**config.mk**
```make
export PLATFORM = asap7
export DESIGN_NAME = opendap_mem_ap_ahbl
export DESIGN_NICKNAME = d
export VERILOG_FILES = /design/src/rtl/opendap_mem_ap_ahbl.sv
export SDC_FILE = /design/constraint.sdc
export NUM_CORES = 1
export LEC_CHECK = 0
export ABC_AREA = 1
export BUFFER_PORTS_ARGS = -buffer_cell BUFx4_ASAP7_75t_R
export CAP_MARGIN = 20
export CORE_ASPECT_RATIO = 1.75
export CORE_MARGIN = 3
export CORE_UTILIZATION = 52
export CORNER = BC
export CTS_BUF_LIST = BUFx8_ASAP7_75t_R
export CTS_CLUSTER_SIZE = 12
export DETAILED_ROUTE_END_ITERATION = 10
export PLACE_DENSITY = 0.77
export SYNTH_ARGS = -nofsm -noshare
export SYNTH_HDL_FRONTEND = slang
export SYNTH_SLANG_ARGS = --single-unit
```
**constraint.sdc**
```tcl
# times in ps, capacitances in fF
create_clock -name swclk -period 241 [get_ports swclk]
set_input_delay 24.1 -clock swclk [delete_from_list [all_inputs] [get_ports swclk]]
set_output_delay 24.1 -clock swclk [all_outputs]
set_load 2 [all_outputs]
```
**src/rtl/opendap_mem_ap_ahbl.sv**
```systemverilog
// MEM-AP bridging DP register accesses onto a single-master AHB-Lite bus.
// Local registers (CSW/TAR/ID) complete in one cycle; DRW/BDn launch one NONSEQ transfer.
module opendap_mem_ap_ahbl #(
  parameter logic [7:0]  APSEL = 8'd0,
  parameter logic [31:0] IDR   = 32'h0477_0001,
  parameter logic [31:0] BASE  = 32'hffff_ffff
) (
  input  logic        swclk,
  input  logic        rst_n,
  input  logic [7:0]  ap_sel,
  input  logic [5:0]  ap_addr,
  input  logic [31:0] ap_wdata,
  input  logic        ap_wen,
  input  logic        ap_ren,
  output logic [31:0] ap_rdata,
  output logic        ap_rdy,
  output logic        ap_err,
  output logic [31:0] haddr,
  output logic [1:0]  htrans,
  output logic        hwrite,
  output logic [2:0]  hsize,
  output logic [31:0] hwdata,
  input  logic [31:0] hrdata,
  input  logic        hready,
  input  logic        hresp
);

  localparam int unsigned DW = 32;
  localparam logic [1:0] HTRANS_IDLE   = 2'b00;
  localparam logic [1:0] HTRANS_NONSEQ = 2'b10;
  localparam logic [5:0] A_CSW  = 6'h00;
  localparam logic [5:0] A_TAR  = 6'h01;
  localparam logic [5:0] A_DRW  = 6'h03;
  localparam logic [5:0] A_BASE = 6'h3E;
  localparam logic [5:0] A_IDR  = 6'h3F;

  typedef enum logic [1:0] {S_IDLE, S_ADDR, S_DATA} state_t;

  state_t          r_state;
  logic [2:0]      r_size;
  logic [1:0]      r_inc;
  logic [DW-1:0]   r_tar;
  logic [DW-1:0]   r_rdata;
  logic            r_rdy;
  logic            r_err;
  logic            r_drw;
  logic [DW-1:0]   r_haddr;
  logic [1:0]      r_htrans;
  logic            r_hwrite;
  logic [2:0]      r_hsize;
  logic [DW-1:0]   r_hwdata;

  logic            w_acc;
  logic            w_is_drw;
  logic            w_is_bd;
  logic [2:0]      w_wsize;
  logic [DW-1:0]   w_csw;
  logic [DW-1:0]   w_tar_inc;
  logic [DW-1:0]   w_rd_local;

  assign w_acc     = r_rdy && (ap_wen || ap_ren) && (ap_sel == APSEL);
  assign w_is_drw  = (ap_addr == A_DRW);
  assign w_is_bd   = (ap_addr[5:2] == 4'b0001);
  assign w_wsize   = (ap_wdata[2:0] > 3'd2) ? 3'd2 : ap_wdata[2:0];
  assign w_csw     = {24'd0, ~r_rdy, 1'b1, r_inc, 1'b0, r_size};
  assign w_tar_inc = r_tar + (DW'(1) << r_size);

  // Read mux for registers answered without bus activity
  always_comb begin
    w_rd_local = '0;
    case (ap_addr)
      A_CSW:   w_rd_local = w_csw;
      A_TAR:   w_rd_local = r_tar;
      A_BASE:  w_rd_local = BASE;
      A_IDR:   w_rd_local = IDR;
      default: w_rd_local = '0;
    endcase
  end

  always_ff @(posedge swclk or negedge rst_n) begin
    if (!rst_n) begin
      r_state  <= S_IDLE;
      r_size   <= 3'd0;
      r_inc    <= 2'd0;
      r_tar    <= '0;
      r_rdata  <= '0;
      r_rdy    <= 1'b1;
      r_err    <= 1'b0;
      r_drw    <= 1'b0;
      r_haddr  <= '0;
      r_htrans <= HTRANS_IDLE;
      r_hwrite <= 1'b0;
      r_hsize  <= 3'd0;
      r_hwdata <= '0;
    end else begin
      case (r_state)
        S_IDLE: begin
          if (w_acc) begin
            r_err <= 1'b0;
            if (w_is_drw || w_is_bd) begin
              r_state  <= S_ADDR;
              r_rdy    <= 1'b0;
              r_drw    <= w_is_drw;
              r_htrans <= HTRANS_NONSEQ;
              r_hwrite <= ap_wen;
              r_hwdata <= ap_wdata;
              if (w_is_drw) begin
                r_haddr <= r_tar;
                r_hsize <= r_size;
              end else begin
                r_haddr <= {r_tar[31:4], ap_addr[1:0], 2'b00};
                r_hsize <= 3'd2;
              end
            end else if (ap_wen) begin
              if (ap_addr == A_CSW) begin
                r_size <= w_wsize;
                r_inc  <= ap_wdata[5:4];
              end
              if (ap_addr == A_TAR) r_tar <= ap_wdata;
            end else begin
              r_rdata <= w_rd_local;
            end
          end
        end
        S_ADDR: begin
          if (hready) begin
            r_htrans <= HTRANS_IDLE;
            r_state  <= S_DATA;
          end
        end
        S_DATA: begin
          if (hready) begin
            if (!r_hwrite) r_rdata <= hrdata;
            r_err   <= hresp;
            r_rdy   <= 1'b1;
            r_state <= S_IDLE;
            // Auto-increment only for successful DRW with AddrInc single
            if (r_drw && !hresp && (r_inc == 2'b01)) r_tar <= w_tar_inc;
          end
        end
        default: r_state <= S_IDLE;
      endcase
    end
  end

  assign ap_rdata = r_rdata;
  assign ap_rdy   = r_rdy;
  assign ap_err   = r_err;
  assign haddr    = r_haddr;
  assign htrans   = r_htrans;
  assign hwrite   = r_hwrite;
  assign hsize    = r_hsize;
  assign hwdata   = r_hwdata;

endmodule

```
==> results_dict.tcl, run 1 <==
set metrics [dict create \
    syn_inst 996 \
    r2r_cells 11 \
    swShare 0.304 \
    port_buffers 185 \
    synth_comb_area_leader "compound AO/OA/AOI/OAI gates" \
    synthTopCellsByArea "DFFASRHQNx1 42%, NAND2x1 7.9%, AO21x1 7.4%" \
    synth_seq_cells 141 \
    critPathKind "register to register" \
    pwr-share-seq 0.353 \
    yosys.area_share.simple 0.228 \
    hp-start "ap_wdata[13]" \
    finalSetupViolCount 0 \
    holdPathStages 3 \
    vias_per_cell 6.32 \
    detailed_place_hpwl_mm 2.89 \
    relSlewSlack 0.634 \
    slowest_delay_ps 50 \
    synth_cell_type_count 34 \
    antenna_cells 0 \
    synthAdderAreaFrac 0.00161 \
    drt_iter0_markers 258 \
    drcViolationCount 0 \
    synth_compound_area_frac 0.229 \
    final_util 0.701 \
    path_buf_inv 2 \
    clkLatencyLatePin_ps 50 \
    worstPathCellList "AND2x2, NAND2x2, FAx1, BUFx3, NAND3x1, AOI21x1, NAND2x1, INVx1, NAND2x1, AOI21x1, OAI21x1" \
    min_to "hwdata[13]$_DFFE_PN0P_" \
    ant_nets 0 \
    yosysTopAreaCell "DFFASRHQNx1" \
    grt_pass1_vias 9310 \
    layout_setup_ws_ps 1.24 \
    yosysTopAreaCellShare 0.420 \
    fin_crit_sh 0.995 \
    m3WireLength_mm 1.84 \
    start_util 0.533 \
    status "finished clean" \
    syn2layout_area_growth_pct 31.4 \
    chipWidth_um 17.8 \
    cp-start-kind "register" \
    tightest_slew_ps 117 \
    tritoncts "done" \
    routabilityCongestion 0.579 \
    vias 9827 \
    grt_usage 0.0898 \
    die-area_um2 475 \
    worst-path-max-fanout 6 \
    grt_remaining_overflow 0 \
    netSwitchingPower_mw 0.446 \
    p_leak_nw 99.1 \
    drv_slew 0 \
    min_path_type "input port to register" \
    dp_slack_ps -0.238 \
    m4WireLength_um 497 \
    vdd_drop_max_mv 4.15 \
    yosysSeqAreaShare 0.420 \
    cts_buffers 17 \
    final_nets 1476 \
    grt_pass1_wl_mm 5.28 \
    ios 188 \
    avgSynthCellArea_um2 0.128 \
    p_per_area_nw_per_um2 8790 \
    r2r_setup_slack_ps 1 \
    cap_violations 0 \
    timing.rr.start "r_size[1]$_DFFE_PN0P_" \
    wl_m2_mm 1.03 \
    rsz0062_at_grt "yes" \
    endpoint_kind "register" \
    p_int_mw 1.02 \
    timing.fmax_mhz 4170 \
    drt-total-wl_mm 3.56 \
    cts.path.max_buffers 2 \
    die_y_um 26.7 \
    synth_warnings 1 \
    min_period_ps 240 \
    cp.arrival_ps 274 \
    clk_pin_slew_ps 14 \
    yosys.area_share.xor_xnor 0.0101 \
    drive_gt1_frac 0.269 \
    dr.pass1.iters 4 \
    cp_data_required_time_ps 275 \
    grt_start_max_net_pins 52 \
    p_comb_frac 0.115 \
    coreArea_um2 238 \
    avgRoutedWirePerCell_um 2.29 \
    clock_sinks 141 \
    htree_levels 4 \
    skew_ps 3.86 \
    crit_slowest_cell "DFFASRHQNx1" \
    cts-root-buf "BUFx8" \
    p_clk_frac 0.532 \
    synth_area_um2 127 \
    hold_violations 0 \
    num_rows 75 \
    reg2reg_to "r_tar[21]$_DFFE_PN0P_" \
    crit_family "simple AND/OR/NAND/NOR gates" \
]
==> cell families (layout without fill, tap and decap cells) <==
group | count (synthesis) | after routing
AOI/OAI and AO/OA | 270 | 270
xor gates and xnor gates | 8 | 8
adders and majority gates | 1 | 1
buffers and inverters | 268 | 535
DFF | 141 | 141
other | 2 | 143
and+or+nand+nor | 306 | 306
==> through the flow <==
stage	total power, mW	setup TNS (ps)	area [um^2]	instances	hold slack, ps
6_report	1.47	0	167	1554	3.35
5_1_grt	1.51	-103	167	1554	0.0964
4_1_cts	1.47	0	165	1532	0.0686
3_5_place_dp	0.690	-0.238	159	1481	34.6
3_3_place_gp	0.689	0	159	1481	34.6
2_1_floorplan	0.598	0	133	1137	-1.69
==> layout make-up <==
class / count / area (um^2)
Fill cell: 1350 / 71.4
Multi-Input combinational cell: 585 / 60.2
Sequential cell: 141 / 53.5
Timing Repair Buffer: 285 / 28.5
Inverter: 218 / 9.72
Tie cell: 143 / 6.25
Tap cell: 150 / 4.37
Clock buffer: 22 / 3.85
Clock inverter: 10 / 0.744
==> flip-flops by register name, indices dropped and copies added (netlist names) <==
register  flops
hsize         2
r_tar        32
ap_rdy        1
hwdata       32
ap_err        1
hwrite        1
r_inc         2
haddr        32
ap_rdata     32
r_state       2
r_size        2
r_drw         1
htrans        1
==> how the worst max path moves through the flow <==
stage                                start                        to  slack (ps)  cells past startpoint
floorplan            r_size[1]$_DFFE_PN0P_     r_tar[14]$_DFFE_PN0P_           2                     11
global placement    r_state[1]$_DFFE_PN0P_   ap_rdata[6]$_DFFE_PN0P_           4                      8
detailed placement  r_state[1]$_DFFE_PN0P_   ap_rdata[6]$_DFFE_PN0P_        -0.2                      8
CTS                  r_size[0]$_DFFE_PN0P_     r_tar[24]$_DFFE_PN0P_         0.7                     12
global route            ap_rdy$_DFFE_PN1P_  ap_rdata[30]$_DFFE_PN0P_          -6                     10
finish               r_size[1]$_DFFE_PN0P_     r_tar[21]$_DFFE_PN0P_           1                     11
==> cells in the final DEF, fill, tap and decap left out, types with 2 or more instances in the layout <==
| master | instances |
|---|---|
| INVx1 | 208 |
| BUFx4 | 185 |
| DFFASRHQNx1 | 141 |
| TIEHIx1 | 141 |
| NAND2x1 | 112 |
| AO21x1 | 106 |
| NOR2x1 | 97 |
| OAI21x1 | 70 |
| BUFx3 | 68 |
| AND3x1 | 36 |
| AOI21x1 | 34 |
| AO22x1 | 24 |
| BUFx8 | 22 |
| BUFx2 | 19 |
| AND2x2 | 18 |
| NAND3x1 | 15 |
| OAI22x1 | 13 |
| INVx2 | 10 |
| AO32x1 | 10 |
| BUFx6f | 9 |
| XOR2x2 | 8 |
| OA21x2 | 8 |
| INVx3 | 7 |
| NAND2x2 | 6 |
| NOR2x2 | 6 |
| NOR3x1 | 4 |
| AND4x1 | 3 |
| NOR3x2 | 2 |
| AOI211x1 | 2 |
| AOI22x1 | 2 |
| AND5x1 | 2 |
| OR4x1 | 2 |
| TIELOx1 | 2 |
| INVx4 | 2 |
| BUFx4f | 2 |
==> synthesized netlist by cell type, drive strengths merged <==
cell	number
NOR3	6
AND4	3
AOI22	2
FA	1
NAND2	118
AO32	10
OR5	1
XOR2	8
NAND3	15
TIELO	1
AOI211	2
BUF	50
INV	218
AO22	24
TIEHI	1
OR4	3
OAI21	70
AOI21	34
AND2	19
OA21	8
AND3	36
OAI22	13
AO21	107
DFFASRHQN	141
NOR2	103
AND5	2
==> power groups by stage <==
stage                     combinational, mW  sequential (mW)  clock, mW
after floorplan                      0.0673            0.531          0
after global placement                0.158            0.531          0
after detailed placement              0.159            0.531          0
after CTS                             0.167            0.519      0.784
after global routing                  0.178            0.518      0.814
final                                 0.169            0.519      0.780
==> worst register-to-register path: stages, from the launching register on <==
cell and delay (ps):
DFFASRHQNx1 50, AND2x2 23, NAND2x2 12, FAx1 19, BUFx3 20, NAND3x1 10
AOI21x1 25, NAND2x1 22, INVx1 9, NAND2x1 10, AOI21x1 10, OAI21x1 12
==> timing repair <==
action                                  in CTS  in global routing
gates cloned                                 0                  1
resized for setup                            1                 10
endpoints found under the setup margin       6                 50
hold buffers                                18                  1
setup buffers                                1                 20
pin swaps                                    2                 21
hold endpoints to repair                    43                  1
==> layer usage <==
metal | GRT usage | vias up | share of wire
M7 | 0 | - | 0
M6 | 0 | 0 | 0
M5 | 0.0333 | 0 | 0.053
M4 | 0.0532 | 110 | 0.14
M3 | 0.195 | 575 | 0.52
M2 | 0.156 | 5361 | 0.29
M1 | - | 3781 | -
Note: power is estimated with default switching activity, not from simulation.
==> run 2, diff against run 1 <==
CORE_UTILIZATION = 40   (was 52)
PLACE_DENSITY = 0.61   (was 0.77)
==> run 2 against run 1 <==
  * Flip-flop and latch count unchanged
  * Global-route usage decreased by 1.1 points
  * Sequential share of layout area about the same
  * Final area is 0.12% lower
  * Critical path type unchanged
==> results_dict.tcl, run 2 (synthesized netlist as in run 1, its figures left out) <==
set metrics [dict create \
    r2r_cells 12 \
    num_rows 86 \
    cp.arrival_ps 273 \
    ant_nets 0 \
    drive_gt1_frac 0.265 \
    port_buffers 185 \
    clock_sinks 141 \
    cap_violations 0 \
    cts_buffers 17 \
    grt_remaining_overflow 0 \
    final_util 0.534 \
    dr.pass1.iters 4 \
    avgRoutedWirePerCell_um 2.38 \
    relSlewSlack 0.564 \
    status "finished clean" \
    vias 9831 \
    netSwitchingPower_mw 0.450 \
    skew_ps 3.95 \
    mostFrequentLayoutCell "INVx1" \
    min_period_ps 237 \
    dp_cells 1511 \
    die_y_um 29.6 \
    vias_per_cell 6.25 \
    grt_usage 0.0787 \
    p_int_mw 0.987 \
    coreArea_um2 312 \
    pwr-share-seq 0.361 \
    start_util 0.407 \
    p_comb_frac 0.118 \
    clkLatencyLatePin_ps 50 \
    tightest_slew_ps 140 \
    antenna_cells 0 \
    grt_pass1_wl_mm 5.53 \
    swShare 0.313 \
    endpoint_kind "register" \
    cts-root-buf "BUFx8" \
    final_nets 1473 \
    ios 188 \
    timing.fmax_mhz 4210 \
    worst-path-max-fanout 4 \
    min_path_type "input port to async pin" \
    finalSetupViolCount 0 \
    cp-start-kind "register" \
    vdd_drop_max_mv 4.45 \
    m3WireLength_mm 1.87 \
    power_mw 1.44 \
    fin_crit_sh 0.985 \
    drt-total-wl_mm 3.74 \
    stdcell_count 1572 \
    hold_violations 0 \
    p_clk_frac 0.521 \
    final_cell_mix "208 x INVx1, 185 x BUFx4, 141 x DFFASRHQNx1, 141 x TIEHIx1, 113 x NAND2x1" \
    rsz0062_at_grt "yes" \
    m4WireLength_um 442 \
    routabilityCongestion 0.583 \
    die-area_um2 576 \
    tritoncts "done" \
    drv_slew 0 \
    grt_pass1_vias 9206 \
    wl_m2_mm 1.25 \
    p_per_area_nw_per_um2 8620 \
    syn2layout_area_growth_pct 31.2 \
    drt_iter0_markers 202 \
    cp_data_required_time_ps 277 \
    chipWidth_um 19.5 \
    cts.path.max_buffers 2 \
    p_leak_nw 97.8 \
    clk_pin_slew_ps 13 \
    drcViolationCount 0 \
    critPathKind "register to register" \
    grt_start_max_net_pins 55 \
    detailed_place_hpwl_mm 3.05 \
    htree_levels 4 \
]
run 2: per-stage QoR:
stage / hold WS [ps] / cell area, um^2 / setup TNS (ps) / setup slack (ps)
finish: 2.01 / 167 / 0 / 3.58
global route: 0.0481 / 167 / -17.8 / -3.01
CTS: 0.152 / 166 / 0 / 1.65
detailed placement: 37.9 / 160 / -20.6 / -3.72
global placement: 37.7 / 160 / -5.23 / -2.14
floorplan: -1.69 / 133 / 0 / 2.03
run 2: power by group through the flow:
stage | Combinational [mW] | Clock (mW) | Sequential, mW
6_report | 0.170 | 0.749 | 0.518
5_1_grt | 0.180 | 0.785 | 0.518
4_1_cts | 0.170 | 0.757 | 0.519
3_5_place_dp | 0.162 | 0 | 0.531
3_3_place_gp | 0.162 | 0 | 0.531
2_1_floorplan | 0.0673 | 0 | 0.531
run 2: final cells by class:
type	instances	area [um^2]
clock buffer	20	3.50
tie	143	6.25
timing repair buffer	282	28.0
multi-input combinational	585	60.0
inverter	218	9.72
tap	172	5.02
sequential	141	53.5
fill	1831	145
clock inverter	11	0.816
run 2: final timing paths:
| check | startpoint | to | slack, ps |
|---|---|---|---|
| worst max-delay path | r_size[0]$_DFFE_PN0P_ | r_tar[10]$_DFFE_PN0P_ | 4 |
| worst min-delay path | rst_n | hwdata[29]$_DFFE_PN0P_ | 2 |
| worst max register to register | r_size[0]$_DFFE_PN0P_ | r_tar[10]$_DFFE_PN0P_ | 4 |
| worst min register to register | htrans[1]$_DFFE_PN0P_ | htrans[1]$_DFFE_PN0P_ | 42 |
| max in group asynchronous | rst_n | r_state[1]$_DFFE_PN0P_ | 165 |
| min in group swclk | ap_wdata[13] | hwdata[13]$_DFFE_PN0P_ | 2 |
run 2: timing repair:
action	CTS	global route
gates resized for setup	1	5
endpoints found under the hold margin	56	1
pin swaps	1	23
endpoints found under the setup margin	19	30
hold buffers	18	1
cloned	0	0
setup buffers	2	9
run 2: worst max-delay path, stage by stage, from the launching register on:
cell	delay [ps]
DFFASRHQNx1	49
BUFx6f	19
INVx3	6
NAND2x1	8
FAx1	20
INVx1	17
BUFx3	17
OAI21x1	16
NAND2x1	15
INVx2	16
AOI21x1	11
OA21x2	21
NOR2x1	7
run 2: routing by layer:
metal / vias up / part of all wire / global-route usage
M1: 3774 / - / -
M2: 5467 / 0.33 / 0.147
M3: 490 / 0.50 / 0.165
M4: 100 / 0.12 / 0.0448
M5: 0 / 0.047 / 0.0270
M6: 0 / 0 / 0
M7: - / 0 / 0
==> run 3, diff against run 2 <==
ABC_AREA = not set   (was 1)
PLACE_DENSITY = 0.62   (was 0.61)
SKIP_LAST_GASP = 1   (was not set)
==> run 3 against run 2 <==
  * The run now ends with setup timing unresolved
  * Combinational power up 34%
  * Largest cell class is now flip-flops and latches
  * Final cell count down 8.8%
  * Critical endpoint is now r_tar[28]$_DFFE_PN0P_
  * Clock-buffer cell count did not move
==> results_dict.tcl, run 3 <==
set metrics [dict create \
    grt_remaining_overflow 0 \
    drt-total-wl_mm 3.74 \
    synth_seq_cells 141 \
    timing.fmax_mhz 3840 \
    ys.flop_type "DFFASRHQNx1" \
    synthTopCellsByArea "DFFASRHQNx1 46%, AO21x1 8.8%, OA21x2 7.3%" \
    avgRoutedWirePerCell_um 2.61 \
    violations "setup timing" \
    dp_slack_ps -20.1 \
    die-area_um2 538 \
    port_buffers 185 \
    cts-root-buf "BUFx8" \
    synth_comb_area_leader "compound AO/OA/AOI/OAI gates" \
    final_cell_mix "185 x BUFx4, 141 x DFFASRHQNx1, 141 x TIEHIx1" \
    vias 9757 \
    avgSynthCellArea_um2 0.137 \
    rsz0062_at_grt "yes" \
    chipWidth_um 18.9 \
    synth_common_cells "141 x DFFASRHQNx1, 141 x INVx1, 116 x AO21x1, 83 x OA21x2, 62 x BUFx2" \
    synthAdderAreaFrac 0.00176 \
    tritoncts "done" \
    worst-path-max-fanout 11 \
    detailed_place_hpwl_mm 2.93 \
    ios 188 \
    clock_sinks 141 \
    drt_iter0_markers 296 \
    mostFrequentLayoutCell "BUFx4" \
    drcViolationCount 0 \
    final_util 0.556 \
    synth_cell_type_count 37 \
    syn_inst 846 \
    tightest_slew_ps 103 \
    hold_violations 0 \
    status "finished, violations left" \
    drv_slew 0 \
    yosys.area_share.simple 0.122 \
    grt_pass1_wl_mm 5.47 \
    htree_levels 4 \
    fin_area_um2 158 \
    vdd_drop_max_mv 5.17 \
    cts_buffers 17 \
    yosysTopAreaCell "DFFASRHQNx1" \
    grt_usage 0.0821 \
    routabilityCongestion 0.566 \
    endpoint_kind "register" \
    die_y_um 28.5 \
    synth_warnings 1 \
    synth_area_um2 116 \
    fin_tns_setup_ps -250 \
    grt_start_max_net_pins 36 \
    ant_nets 0 \
    yosysSeqAreaShare 0.461 \
    final_nets 1342 \
    cp-start-kind "register" \
    grt_pass1_vias 9074 \
    antenna_cells 0 \
    p_leak_nw 96.3 \
    p_per_area_nw_per_um2 9840 \
    vias_per_cell 6.81 \
    clk_pin_slew_ps 13 \
    clkLatencyLatePin_ps 50 \
    fin_crit_sh 1.08 \
    dp_cells 1354 \
    start_util 0.409 \
    critPathKind "register to register" \
    syn2layout_area_growth_pct 36.0 \
    relSlewSlack 0.677 \
    dr.pass1.iters 4 \
    min_path_type "input port to register" \
    stdcell_count 1433 \
    min_period_ps 261 \
    synth_compound_area_frac 0.313 \
    layout_setup_ws_ps -19.5 \
    cp_data_required_time_ps 275 \
    n_fill_cell 1610 \
    drive_gt1_frac 0.407 \
    yosys.area_share.xor_xnor 0.00138 \
    finalSetupViolCount 17 \
    yosysTopAreaCellShare 0.461 \
    synthArstFlopShare 1.00 \
    num_rows 82 \
    skew_ps 3.95 \
    post_dp_cell_area_um2 149 \
    cap_violations 0 \
    cp.arrival_ps 295 \
    cts.path.max_buffers 2 \
    coreArea_um2 283 \
]
run 3: cell count changes in the layout (fill, tap and decap cells not counted), moves of 36 or more:
cell	delta
INVx1	-69
NAND2x1	-84
NOR2x1	-87
OA211x2	+44
OA21x2	+75
OAI21x1	-37
OR3x1	+36
run 3: kinds of logic after synthesis:
logic type      count (synthesis)
compound gates                338
xor+xnor                        1
fa+ha+maj                       1
buf+inv                       212
flops                         141
other cells                     2
simple gates                  151
run 3: area by class of cell:
class	count	area [um^2]	share of cell area
Inverter	141	6.20	0.0393
Clock inverter	11	0.816	0.00518
Tap cell	164	4.78	0.0303
Tie cell	143	6.25	0.0397
Sequential cell	141	53.5	0.339
Timing Repair Buffer	322	31.6	0.200
Clock buffer	20	3.50	0.0222
Multi-Input combinational cell	491	51.0	0.324
run 3: path summary, 6_finish.rpt:
check | from | to | slack [ps] | depth (start not counted)
min | ap_wdata[6] | hwdata[6]$_DFFE_PN0P_ | 7 | 3
max | r_size[0]$_DFFE_PN0P_ | r_tar[28]$_DFFE_PN0P_ | -20 | 10
min in group asynchronous | rst_n | r_tar[0]$_DFFE_PN0P_ | 12 | 3
min reg2reg | haddr[1]$_DFFE_PN0P_ | haddr[1]$_DFFE_PN0P_ | 39 | 1
max reg2reg | r_size[0]$_DFFE_PN0P_ | r_tar[28]$_DFFE_PN0P_ | -20 | 10
max in group asynchronous | rst_n | hwdata[10]$_DFFE_PN0P_ | 162 | 4
run 3: per-stage QoR:
stage	power, mW	hold slack [ps]
2_1_floorplan	0.687	-1.69
3_3_place_gp	0.803	37.6
3_5_place_dp	0.804	37.7
4_1_cts	1.56	3.51
5_1_grt	1.60	3.07
6_report	1.55	6.65
run 3: repair_timing:
| action | CTS | global route |
|---|---|---|
| hold buffers | 39 | 0 |
| setup buffers | 4 | 5 |
| pin swaps | 4 | 8 |
| resized for setup | 3 | 4 |
| endpoints found under the setup margin | 17 | 43 |
| endpoints found under the hold margin | 86 | 0 |
run 3: per-layer routing:
layer	global-route usage	share of wire	routed length, um	up-vias
M1	-	-	-	3601
M2	0.141	0.30	1130	5466
M3	0.181	0.53	1970	569
M4	0.0444	0.11	415	121
M5	0.0330	0.058	217	0
M6	0	0	0	0
M7	0	0	0	-
run 3: worst max-delay path, cell delays in order (launching register included):
cell and delay, ps:
DFFASRHQNx1 56, NAND2x2 9, OR2x2 19, FAx1 15, INVx1 18, OR4x1 31
AO31x2 19, BUFx6f 17, OR3x2 29, OAI22x1 12, AO22x1 19
run 3: power by group:
part / internal (mW) / leakage, nW / switching [mW]
clock: 0.395 / 3.60 / 0.351
combinational: 0.111 / 77.8 / 0.116
sequential: 0.566 / 14.9 / 0.0123
total: 1.07 / 96.3 / 0.480
